### src/rtl/sequence_checker_pkg.sv
// rtl/sequence_checker_pkg.sv - shared state type, data width and duty helper for sequence_checker
package sequence_checker_pkg;

    localparam int DATA_W = 32;

    typedef enum logic [1:0] {
        IDLE  = 2'd0,
        CHECK = 2'd1,
        DONE  = 2'd2
    } state_e;

    // A duty of zero or one larger than the period means "check every sample".
    function automatic logic [31:0] eff_duty(input logic [31:0] duty, input logic [31:0] per);
        return ((duty == 32'd0) || (duty > per)) ? per : duty;
    endfunction

endpackage

### src/rtl/sequence_checker_expect_gen.sv
// rtl/sequence_checker_expect_gen.sv - seq_expect_gen: per/iter counters and expected-value accumulator
module seq_expect_gen
    import sequence_checker_pkg::*;
#(
    parameter int PERIOD_W = 16,
    parameter int ITER_W   = 16
) (
    input  logic                clk,
    input  logic                rst_n,
    input  logic                load,
    input  logic                advance,
    input  logic [DATA_W-1:0]   start,
    input  logic [DATA_W-1:0]   incr,
    input  logic [DATA_W-1:0]   shift,
    input  logic [PERIOD_W-1:0] per,
    input  logic [ITER_W-1:0]   iter,
    output logic [DATA_W-1:0]   expected,
    output logic [DATA_W-1:0]   idx,
    output logic [PERIOD_W-1:0] per_cnt,
    output logic                last
);

    logic [DATA_W-1:0]   incr_q, incr_d, shift_q, shift_d, exp_q, exp_d, idx_q, idx_d;
    logic [PERIOD_W-1:0] per_q, per_d, per_cnt_q, per_cnt_d;
    logic [ITER_W-1:0]   iter_q, iter_d, it_cnt_q, it_cnt_d;
    logic                per_end;

    assign per_end  = (per_cnt_q == per_q - PERIOD_W'(1));
    assign last     = per_end && (it_cnt_q == iter_q - ITER_W'(1));
    assign expected = exp_q;
    assign idx      = idx_q;
    assign per_cnt  = per_cnt_q;

    always_comb begin
        incr_d    = incr_q;
        shift_d   = shift_q;
        per_d     = per_q;
        iter_d    = iter_q;
        exp_d     = exp_q;
        idx_d     = idx_q;
        per_cnt_d = per_cnt_q;
        it_cnt_d  = it_cnt_q;
        if (load) begin
            incr_d    = incr;
            shift_d   = shift;
            per_d     = per;
            iter_d    = iter;
            exp_d     = start;
            idx_d     = '0;
            per_cnt_d = '0;
            it_cnt_d  = '0;
        end else if (advance) begin
            idx_d = idx_q + DATA_W'(1);
            if (per_end) begin
                per_cnt_d = '0;
                exp_d     = exp_q + shift_q;
                it_cnt_d  = it_cnt_q + ITER_W'(1);
            end else begin
                per_cnt_d = per_cnt_q + PERIOD_W'(1);
                exp_d     = exp_q + incr_q;
            end
        end
    end

    always_ff @(posedge clk or negedge rst_n) begin
        if (!rst_n) begin
            incr_q    <= '0;
            shift_q   <= '0;
            per_q     <= '0;
            iter_q    <= '0;
            exp_q     <= '0;
            idx_q     <= '0;
            per_cnt_q <= '0;
            it_cnt_q  <= '0;
        end else begin
            incr_q    <= incr_d;
            shift_q   <= shift_d;
            per_q     <= per_d;
            iter_q    <= iter_d;
            exp_q     <= exp_d;
            idx_q     <= idx_d;
            per_cnt_q <= per_cnt_d;
            it_cnt_q  <= it_cnt_d;
        end
    end

endmodule

### config.mk
export PLATFORM = asap7
export DESIGN_NAME = seq_expect_gen
export DESIGN_NICKNAME = d
export VERILOG_FILES = /design/src/rtl/sequence_checker_pkg.sv /design/src/rtl/sequence_checker_expect_gen.sv
export SDC_FILE = /design/constraint.sdc
export NUM_CORES = 1
export LEC_CHECK = 0
export ABC_CLOCK_PERIOD_IN_PS = 935
export CORE_MARGIN = 2.5
export CORE_UTILIZATION = 40
export CORNER = TC
export DETAILED_ROUTE_END_ITERATION = 10
export DONT_BUFFER_PORTS = 1
export GPL_ROUTABILITY_DRIVEN = 0
export SYNTH_ARGS = -nofsm -noshare
export SYNTH_HDL_FRONTEND = slang
export SYNTH_SLANG_ARGS = --single-unit
### constraint.sdc
# times in ps, capacitances in fF
create_clock -name clk -period 935 [get_ports clk]
set_input_delay 46.75 -clock clk [delete_from_list [all_inputs] [get_ports clk]]
set_output_delay 46.75 -clock clk [all_outputs]
set_load 2 [all_outputs]
# Word-level counts from Yosys, hierarchy flattened
# Index checks and enable logic that the tools add are counted.
[op_classes] n_addsub=7 eq_ne=2 mux=11 reduce_logical=4
[op_table] op="32-bit two-way mux" n=5
[op_table] op="16-bit two-way mux" n=6
[op_table] op="32-bit adder" n=2
[op_table] op="16-bit by 1-bit adder with 16-bit output, second input constant" n=2
[op_table] op="32-bit by 1-bit adder with 32-bit output, second input constant" n=1
[op_table] op="16-bit equality test" n=2
[op_table] op="16-bit by 1-bit subtractor with 16-bit output, second input constant" n=2
[op_table] op="2-bit nonzero test" n=2
[op_table] op="2-bit AND reduction" n=1
[op_table] op="1-bit logical AND" n=1
[word_totals] regBits=192

# Longest topological paths before layout
# Gate-level depths: netlist of the first run.
[logic_depth] word_depth=5 mapped_depth=24 ltp_nobuf=18

# Worst setup path before layout of the first run
# Ideal clock, no wire load.
[synth_timing] path_type="flip-flop to flip-flop" startpoint="reg per_q[2]" endpoint="reg exp_q[14] (netlist: expected[14])" setup_time_ps=8.5 arrival_time_ps=835.4 t_required_ps=926.5 slack_ps=91.1 stages_incl_launch_ff=24 period_less_slack_ps=843.9 path_cell_list="DFFASRHQNx1 > AND4x1 > BUFx3 > AND4x1 > XNOR2x2 > NAND3x1 > OR4x1 > BUFx2 > BUFx2 > BUFx2 > BUFx2 > AND2x2 > AOI211x1 > FAx1 > AND2x2 > AND5x1 > AO21x1 > AOI221x1 > AND5x1 > OA31x2 > OA211x2 > OA211x2 > OR4x1 > OA211x2"
[synth_via] elab_chain_len=5
[synth_lines] item="from (decl)" line_no="sequence_checker_expect_gen.sv:24" rtl="logic [PERIOD_W-1:0] per_q, per_d, per_cnt_q, per_cnt_d;"
[synth_lines] item="from (signal assigned)" line_no="sequence_checker_expect_gen.sv:78" rtl="per_q <= per_d;"
[synth_lines] item="16-bit by 1-bit subtractor with 16-bit output" line_no="sequence_checker_expect_gen.sv:28" rtl="assign per_end = (per_cnt_q == per_q - PERIOD_W'(1));"
[synth_lines] item="16-bit equality test" line_no="sequence_checker_expect_gen.sv:28"
[synth_lines] item="32-bit two-way mux" line_no="sequence_checker_expect_gen.sv:54" rtl="if (per_end) begin"
[synth_lines] item="32-bit two-way mux" line_no="sequence_checker_expect_gen.sv:52" rtl="end else if (advance) begin"
[synth_lines] item="32-bit two-way mux" line_no="sequence_checker_expect_gen.sv:43" rtl="if (load) begin"
[synth_lines] item="to (signal assigned)" line_no="sequence_checker_expect_gen.sv:80" rtl="exp_q <= exp_d;"
[synth_lines] item="to (decl)" line_no="sequence_checker_expect_gen.sv:23" rtl="logic [DATA_W-1:0] incr_q, incr_d, shift_q, shift_d, exp_q, exp_d, idx_q, idx_d;"
# Every way passes these cells. The select of a mux whose other input is x is not followed.
# A chain may end at the register's enable or synchronous reset.

# Worst setup path after layout of the first run
# Ends and elaborated chain as after synthesis.

==> results of run 1 <==
-- worst min-delay path: cells and delay by family --
family / cells / cell delay, ps
AOI/OAI and AO/OA: 1 / 26
and+or+nand+nor: 1 / 18
buffers and inverters: 1 / 15
-- registers in the layout, summed over array words and instances (netlist names) --
name	cells
expected	32
per_cnt	16
iter_q	16
incr_q	32
per_q	16
it_cnt_q	16
shift_q	32
idx	32
-- routing by layer --
layer | global-route usage | vias to the layer above | routed length [µm]
M2 | 0.194 | 9728 | 2230
M5 | 0.0253 | 0 | 229
M1 | - | 6355 | -
M3 | 0.179 | 1089 | 2890
M4 | 0.0385 | 162 | 640
M6 | 0 | 0 | 0
M7 | 0 | - | 0
-- worst paths after layout --
check | slack, ps | cells after the start | endpoint | from
max in group asynchronous | 762 | 5 | incr_q[8]$_DFFE_PN0P_ | rst_n
setup / recovery | 89 | 20 | expected[14]$_DFFE_PN0P_ | per_q[2]$_DFFE_PN0P_
min in group asynchronous | 18 | 4 | idx[10]$_DFFE_PN0P_ | rst_n
hold reg to reg | 72 | 2 | incr_q[29]$_DFFE_PN0P_ | incr_q[29]$_DFFE_PN0P_
hold / removal | 8 | 3 | expected[17]$_DFFE_PN0P_ | start[17]
setup reg to reg | 89 | 20 | expected[14]$_DFFE_PN0P_ | per_q[2]$_DFFE_PN0P_
-- area by class of cell --
type	instances	area, µm²	share of cell area
multi-input combinational	1160	127	0.500
sequential	192	72.8	0.288
timing repair buffer	368	27.8	0.110
tie	192	8.40	0.0332
clock buffer	19	5.58	0.0221
inverter	115	5.06	0.0200
tap	168	4.90	0.0194
clock inverter	13	2.08	0.00824
-- synthesized netlist by cell type (all sizes together) --
master	count	area share
BUF	100	0.036
AO221	10	0.0069
MAJ	19	0.012
AOI21	40	0.022
AO31	4	0.0044
AO21	184	0.076
DFFASRHQN	192	0.34
TIEHI	1	0.00021
OAI21	41	0.023
OR3	64	0.026
FA	1	0.00096
XNOR2	75	0.057
OA22	1	0.00069
OA31	5	0.0052
AND3	72	0.030
OA222	1	0.00083
OA211	15	0.0083
OA221	2	0.0022
XOR2	30	0.023
AND5	42	0.026
AOI211	16	0.013
NAND2	80	0.033
NOR3	9	0.0068
AOI221	4	0.0039
AO211	17	0.019
AO222	1	0.00083
OR5	34	0.019
OAI22	1	0.00069
OA21	52	0.025
AND4	53	0.026
OR4	27	0.013
OR2	31	0.013
AO32	12	0.0066
AND2	91	0.038
INV	115	0.024
AOI22	4	0.0028
NOR2	114	0.047
AO22	2	0.0012
NAND3	6	0.0045
-- logic make-up after synthesis --
kind of cell | after synthesis | share of synthesized area
simple gates | 623 | 0.283
compound gates | 412 | 0.222
buf+inv | 215 | 0.0600
flops | 192 | 0.343
xor+xnor | 105 | 0.0796
fa+ha+maj | 20 | 0.0127
other cells | 1 | 0.000206
-- power breakdown --
| part | switching (µW) | internal [µW] |
|---|---|---|
| Combinational | 146 | 147 |
| Sequential | 33.3 | 199 |
| Clock | 116 | 136 |
| Total | 295 | 481 |
-- per-stage QoR --
step	hold WS [ps]	util	setup WS, ps	cell area (µm²)	std cells
floorplan	25.6	-	91.1	220	1759
global placement	34.1	0.420	117	219	1837
detailed placement	33.7	0.420	109	219	1837
CTS	0.210	0.484	90.9	252	2220
global route	-1.90	0.486	70.8	253	2227
finish	7.84	0.486	88.7	253	2227
==> metrics.csv, run 1 <==
metric,value,unit
clk_latency,91,ps
die_x,28.0,µm
max_slew_margin,-1.38,
final_cell_mix,"BUFx2, DFFASRHQNx1, TIEHIx1",
wl_per_cell,2.69,µm
yosysUniqueCellTypes,47,
nFillCells,2615,
setup.worst_path.class,register to register,
hold_path_class,input pin to register,
rsz0062_at_grt,false,
cts_hold_buf,351,
drt-total-wl,5990,µm
grt_pass1_wl,8890,µm
ir_worst_vdd,1.18,mV
cts_tree,done,
cp_slowest_stage_delay,86,ps
power_leakage,0.177,µW
h-tree-depth,4,
syn_area_per_cell,0.135,µm²
cts.reportedPaths.clkPinSlew,15,ps
critPathTopFamily,simple AND/OR/NAND/NOR gates,
cts_buffers,17,
slowest_stage,AND4x1,
design.die.area,785,µm²
synth.cell_area,212,µm²
coreArea,521,µm²
max_cap_viol_count,0,
rows,84,
via_per_inst,7.78,
cts_setup_buffers,0,
violations,max-slew violations,
layout-drive-gt1-share,0.366,
crit_required,1012,ps
initial_core_util,0.407,
yosysSeqAreaShare,0.343,
drc,0,
cp_cell_sequence,AND4x1 -> AND4x2 -> XOR2x2 -> OR5x1 -> BUFx3 -> OR4x1 -> AND2x2 -> AOI211x1 -> FAx1 -> AND2x2 -> AND5x1 -> AO21x1 -> AOI221x1 -> AND5x1 -> OA31x2 -> OA211x2 -> NOR3x1 -> OR4x1 -> OA211x2 -> BUFx2,
synth_seq_cells,192,
max_freq,1.18,GHz
grt_start_max_net_pins,233,
drt_iter0_markers,527,
cp_max_fo,20,
netlist_instances,1568,
worst_pin_slew,761,ps
cts_max_path_buffers,2,
die_h,28.0,µm
final.setup.tns,0,ps
setup_viol,0,
p_per_area,3070,nW/µm²
yosys_warnings,1,
path_buf_inv,2,
final_max_slew_viol_count,147,
hpwlAfterDp,4270,µm
grt_pass1_vias,15500,
fin_nets,2179,
pin_count,213,
crit_arrival,923,ps
finClkSkew,14.4,ps
cts-root-buf,BUFx8,
grt_overflow_total,0,
via_count,17300,
cts_num_sinks,192,
critical_path.endpoint_type,register,
antenna_left,0,
cp-start-kind,register,
fin_crit_sh,0.905,
grtUsageTotal,0.0896,
area_delta_synth_final,19.4,%
final_common_cell,BUFx2,
p_total,776,µW
period_minus_slack,846,ps
n_antenna_cell,0,
io_buffers,0,
status,"finished, violations left",
finalHoldViolations,0,
firstDrtPassIters,5,
Power figures use the tool's default switching activity.
==> run 2, diff against run 1 <==
--- a/constraint.sdc
+++ b/constraint.sdc
@@ -4,2 +4,2 @@
 set_output_delay 46.75 -clock clk [all_outputs]
-set_load 2 [all_outputs]
+set_load 5 [all_outputs]
==> run 2 against run 1 <==
  * The run still ends with max-slew violations unresolved
  * Sequential share of layout area fell by 0.069 points
  * Utilization grew 0.12 points
  * Flip-flop and latch count unchanged
  * Maximum frequency is 0.99% lower
  * Die area unchanged
  * Sequential power hardly changed
  * Via count fell by 0.32%
  * Non-clock buffer count up 3
  * Count of clock-buffer cells in the layout up 6
  * Clock power grew 4%
  * Critical path depth unchanged
  * Critical path type unchanged
==> metrics.csv, run 2 (synthesized netlist as in run 1, its figures left out) <==
metric,value,unit
cts-root-buf,BUFx8,
p_comb_frac,0.382,
final_common_cell,BUFx2,
seq_power_share,0.290,
final_cells,2230,
drt-total-wl,6060,µm
initial_core_util,0.407,
p_total,802,µW
fin_nets,2182,
critical_path.endpoint_type,register,
period_minus_slack,855,ps
n_antenna_cell,0,
top_layer,M5,
die_h,28.0,µm
final_max_slew_viol_count,5,
wl_m3,2980,µm
finalHoldViolations,0,
clk_latency,95,ps
p_sw,300,µW
via_count,17300,
final.setup.tns,0,ps
io_buffers,0,
cts_tree,done,
max_cap_viol_count,0,
status,"finished, violations left",
cts_buffers,17,
die_x,28.0,µm
firstDrtPassIters,4,
fin_util,0.487,
drt_iter0_markers,498,
grt_start_max_net_pins,224,
grt_pass1_wl,8970,µm
p_clk_frac,0.328,
cts_setup_buffers,0,
via_per_inst,7.75,
max_slew_margin,-0.00211,
max_freq,1.17,GHz
cts_num_sinks,192,
drc,0,
final_cell_mix,"BUFx2, DFFASRHQNx1, TIEHIx1",
hold_path_class,input pin to register,
violations,max-slew violations,
crit_required,994,ps
switching_share,0.375,
p_int,501,µW
worst_pin_slew,321,ps
grt_overflow_total,0,
coreArea,521,µm²
wl_m2,2210,µm
hpwlAfterDp,4290,µm
setup_viol,0,
cts_max_path_buffers,2,
h-tree-depth,4,
wl_per_cell,2.72,µm
rows,84,
ir_worst_vdd,1.44,mV
grt_pass1_vias,15700,
antenna_left,0,
cp_max_fo,20,
dpl.cell_count,1837,
holdPathStages,3,
fin_crit_sh,0.914,
rsz0062_at_grt,false,
finClkSkew,21.8,ps
crit_arrival,914,ps
area_delta_synth_final,19.7,%
cts.reportedPaths.clkPinSlew,15,ps
m4_length,631,µm
setup.worst_path.class,register to register,
pin_count,213,
p_per_area,3160,nW/µm²
power_leakage,0.178,µW
cts_hold_buf,350,
layout-drive-gt1-share,0.367,
grtUsageTotal,0.0902,
design.die.area,785,µm²
cp-start-kind,register,
r2r_cells,20,
==> run 2: cell count changes in the layout (fill, tap and decap cells not counted), sizes merged <==
cell | before | now
CKINVDC | 3 | 1
BUF | 387 | 396
INV | 125 | 121
==> run 2: cell type report <==
cell class | count | area, µm²
repair buffers | 371 | 28.4
well taps | 168 | 4.90
flip-flops and latches | 192 | 72.8
tie cells | 192 | 8.40
inverters | 115 | 5.06
fillers | 2705 | 267
clock inverters | 7 | 0.948
clock buffers | 25 | 6.75
multi-input cells | 1160 | 127
==> run 2: power by group through the flow <==
stage / clock [µW] / combinational, µW / sequential [µW]
2_1_floorplan: 0 / 252 / 223
3_3_place_gp: 0 / 258 / 236
3_5_place_dp: 0 / 259 / 236
4_1_cts: 267 / 298 / 233
5_1_grt: 274 / 320 / 234
6_report: 263 / 306 / 233
==> run 2: through the flow <==
stage	instance area [µm²]	hold slack [ps]	setup WS, ps
4_1_cts	252	0.492	91.8
6_report	254	2.30	80.2
3_5_place_dp	219	33.7	108
3_3_place_gp	219	34.1	117
5_1_grt	254	0.100	61.5
2_1_floorplan	220	25.6	90.5
==> run 2: layer usage <==
metal / GRT usage / vias up
M7: 0 / -
M6: 0 / 0
M5: 0.0281 / 0
M4: 0.0344 / 155
M3: 0.184 / 1044
M2: 0.192 / 9719
M1: - / 6361
==> run 2: path summary, 6_finish.rpt <==
check,from,to,slack [ps]
worst min register to register,incr_q[29]$_DFFE_PN0P_,incr_q[29]$_DFFE_PN0P_,73
worst max register to register,per_q[2]$_DFFE_PN0P_,expected[18]$_DFFE_PN0P_,80
worst min-delay path,advance,per_cnt[11]$_DFFE_PN0P_,2
max in group asynchronous,rst_n,shift_q[16]$_DFFE_PN0P_,779
min in group asynchronous,rst_n,idx[10]$_DFFE_PN0P_,18
worst max-delay path,per_q[2]$_DFFE_PN0P_,expected[18]$_DFFE_PN0P_,80
==> run 2: worst max-delay path, cell delays in order (launching register included) <==
cell and delay [ps]:
DFFASRHQNx1 78, AND4x1 86, AND4x2 60, XOR2x2 30
OR5x1 48, BUFx3 34, OR4x1 66, AND2x2 35
AOI211x1 20, FAx1 34, AND2x2 31, AND5x1 28
AO21x1 25, AOI221x1 28, AO31x2 35, AND4x1 51
OR3x1 28, XNOR2x2 39, NAND3x1 19, AO31x2 23
BUFx2 18
==> run 3, diff against run 2 <==
Settings changed: ABC_CLOCK_PERIOD_IN_PS 935 to 1070, CORE_ASPECT_RATIO set to 1.75, CORE_UTILIZATION 40 to 60, PLACE_DENSITY set to 0.78.
Clock period 935 ps to 1070 ps, I/O delays scaled along.
==> run 3 against run 2 <==
  * The flow finishes with violations (negative hold slack, max-slew violations)
  * Largest cell class unchanged
  * Setup slack improved by 140 ps
  * Combinational power is 17% lower
  * Flip-flop and latch count unchanged
  * Die area down 27%
==> metrics.csv, run 3 (synthesized netlist as in run 1, its figures left out) <==
metric,value,unit
grt_pass1_vias,15200,
cts_buffers,17,
grt_start_max_net_pins,237,
seq_power_share,0.299,
final_common_cell,BUFx2,
cts_setup_buffers,0,
rsz0062_at_grt,false,
rows,91,
hold_ws,-1.71,ps
status,"finished, violations left",
ir_worst_vdd,1.71,mV
final.setup.tns,0,ps
area_delta_synth_final,15.3,%
max_freq,1.18,GHz
final_cell_mix,"BUFx2, DFFASRHQNx1, TIEHIx1",
layout-drive-gt1-share,0.323,
p_total,681,µW
critical_path.endpoint_type,register,
cts_tree,done,
multi_input_area,127,µm²
max_cap_viol_count,0,
p_sw,259,µW
setup_viol,0,
drt_iter0_markers,406,
via_count,16700,
antenna_left,0,
cts_max_path_buffers,2,
wl_per_cell,2.70,µm
clk_latency,85,ps
die_x,19.2,µm
n_antenna_cell,0,
max_slew_margin,-0.231,
h-tree-depth,4,
p_int,422,µW
hold_path_class,input pin to async pin,
pin_count,213,
cts-root-buf,BUFx8,
cts.reportedPaths.clkPinSlew,21,ps
p_clk_frac,0.328,
p_comb_frac,0.374,
nFillCells,1769,
die_h,29.9,µm
drt-total-wl,5700,µm
coreArea,348,µm²
fin_nets,2050,
firstDrtPassIters,4,
final_max_slew_viol_count,64,
period_minus_slack,845,ps
grt_overflow_total,0,
power_leakage,0.167,µW
initial_core_util,0.610,
fin_util,0.703,
cts_hold_buf,228,
cp-start-kind,register,
fin_crit_sh,0.790,
crit_required,1142,ps
cts_num_sinks,192,
drc,0,
worst_pin_slew,394,ps
hpwlAfterDp,4130,µm
design.die.area,574,µm²
via_per_inst,7.92,
io_buffers,0,
grtUsageTotal,0.116,
crit_arrival,917,ps
switching_share,0.380,
setup.worst_path.class,register to register,
finalHoldViolations,7,
seqCellArea,72.8,µm²
p_per_area,2780,nW/µm²
violations,"negative hold slack, max-slew violations",
finClkSkew,10.2,ps
grt_pass1_wl,8490,µm
cp_max_fo,20,
run 3: cell count changes in the layout (fill, tap and decap cells not counted), sizes merged:
cell / change
INV: -1
BUF: -134
CKINVDC: +3
run 3: power groups by stage:
stage / Clock [µW] / Sequential [µW] / Combinational, µW
3_5_place_dp: 0 / 206 / 225
2_1_floorplan: 0 / 195 / 220
6_report: 223 / 204 / 254
5_1_grt: 231 / 205 / 263
4_1_cts: 224 / 203 / 250
3_3_place_gp: 0 / 206 / 223
run 3: through the flow:
step / instances / setup WS [ps] / instance area, µm²
2_1_floorplan: 1759 / 226 / 220
3_3_place_gp: 1846 / 254 / 219
3_5_place_dp: 1846 / 239 / 219
4_1_cts: 2106 / 233 / 243
5_1_grt: 2112 / 204 / 245
6_report: 2112 / 225 / 245
run 3: cell type report:
type / count / area share
inverter: 115 / 0.0206
tie: 192 / 0.0343
clock inverter: 9 / 0.00763
timing repair buffer: 239 / 0.0752
multi-input combinational: 1160 / 0.517
tap: 182 / 0.0217
clock buffer: 23 / 0.0255
sequential: 192 / 0.298
run 3: worst paths after layout:
kind	start	endpoint	slack, ps	depth (start not counted)
max	per_q[1]$_DFFE_PN0P_	expected[14]$_DFFE_PN0P_	225	18
max in group asynchronous	rst_n	idx[10]$_DFFE_PN0P_	972	4
min	rst_n	per_q[6]$_DFFE_PN0P_	-2	3
min in group clk	per[6]	per_q[6]$_DFFE_PN0P_	3	3
max reg2reg	per_q[1]$_DFFE_PN0P_	expected[14]$_DFFE_PN0P_	225	18
min reg2reg	idx[30]$_DFFE_PN0P_	idx[30]$_DFFE_PN0P_	75	2
run 3: critical path, stage by stage, from the launching register on:
cell	delay, ps
DFFASRHQNx1	78
AND4x1	88
AND4x2	60
XOR2x2	30
OR5x1	97
OR4x1	67
AND2x2	32
AOI211x1	20
FAx1	33
AND2x2	31
AND5x1	28
AO21x1	25
AOI221x1	29
AND5x1	47
OA31x2	34
OA211x2	32
NOR3x1	18
OR4x1	40
OA211x2	37
run 3: per-layer routing:
metal | track usage | vias to the layer above | routed length (µm)
M7 | 0 | - | 0
M6 | 0 | 0 | 0
M5 | 0.0361 | 2 | 258
M4 | 0.0512 | 152 | 713
M3 | 0.262 | 1156 | 3050
M2 | 0.213 | 9325 | 1680
M1 | - | 6097 | -
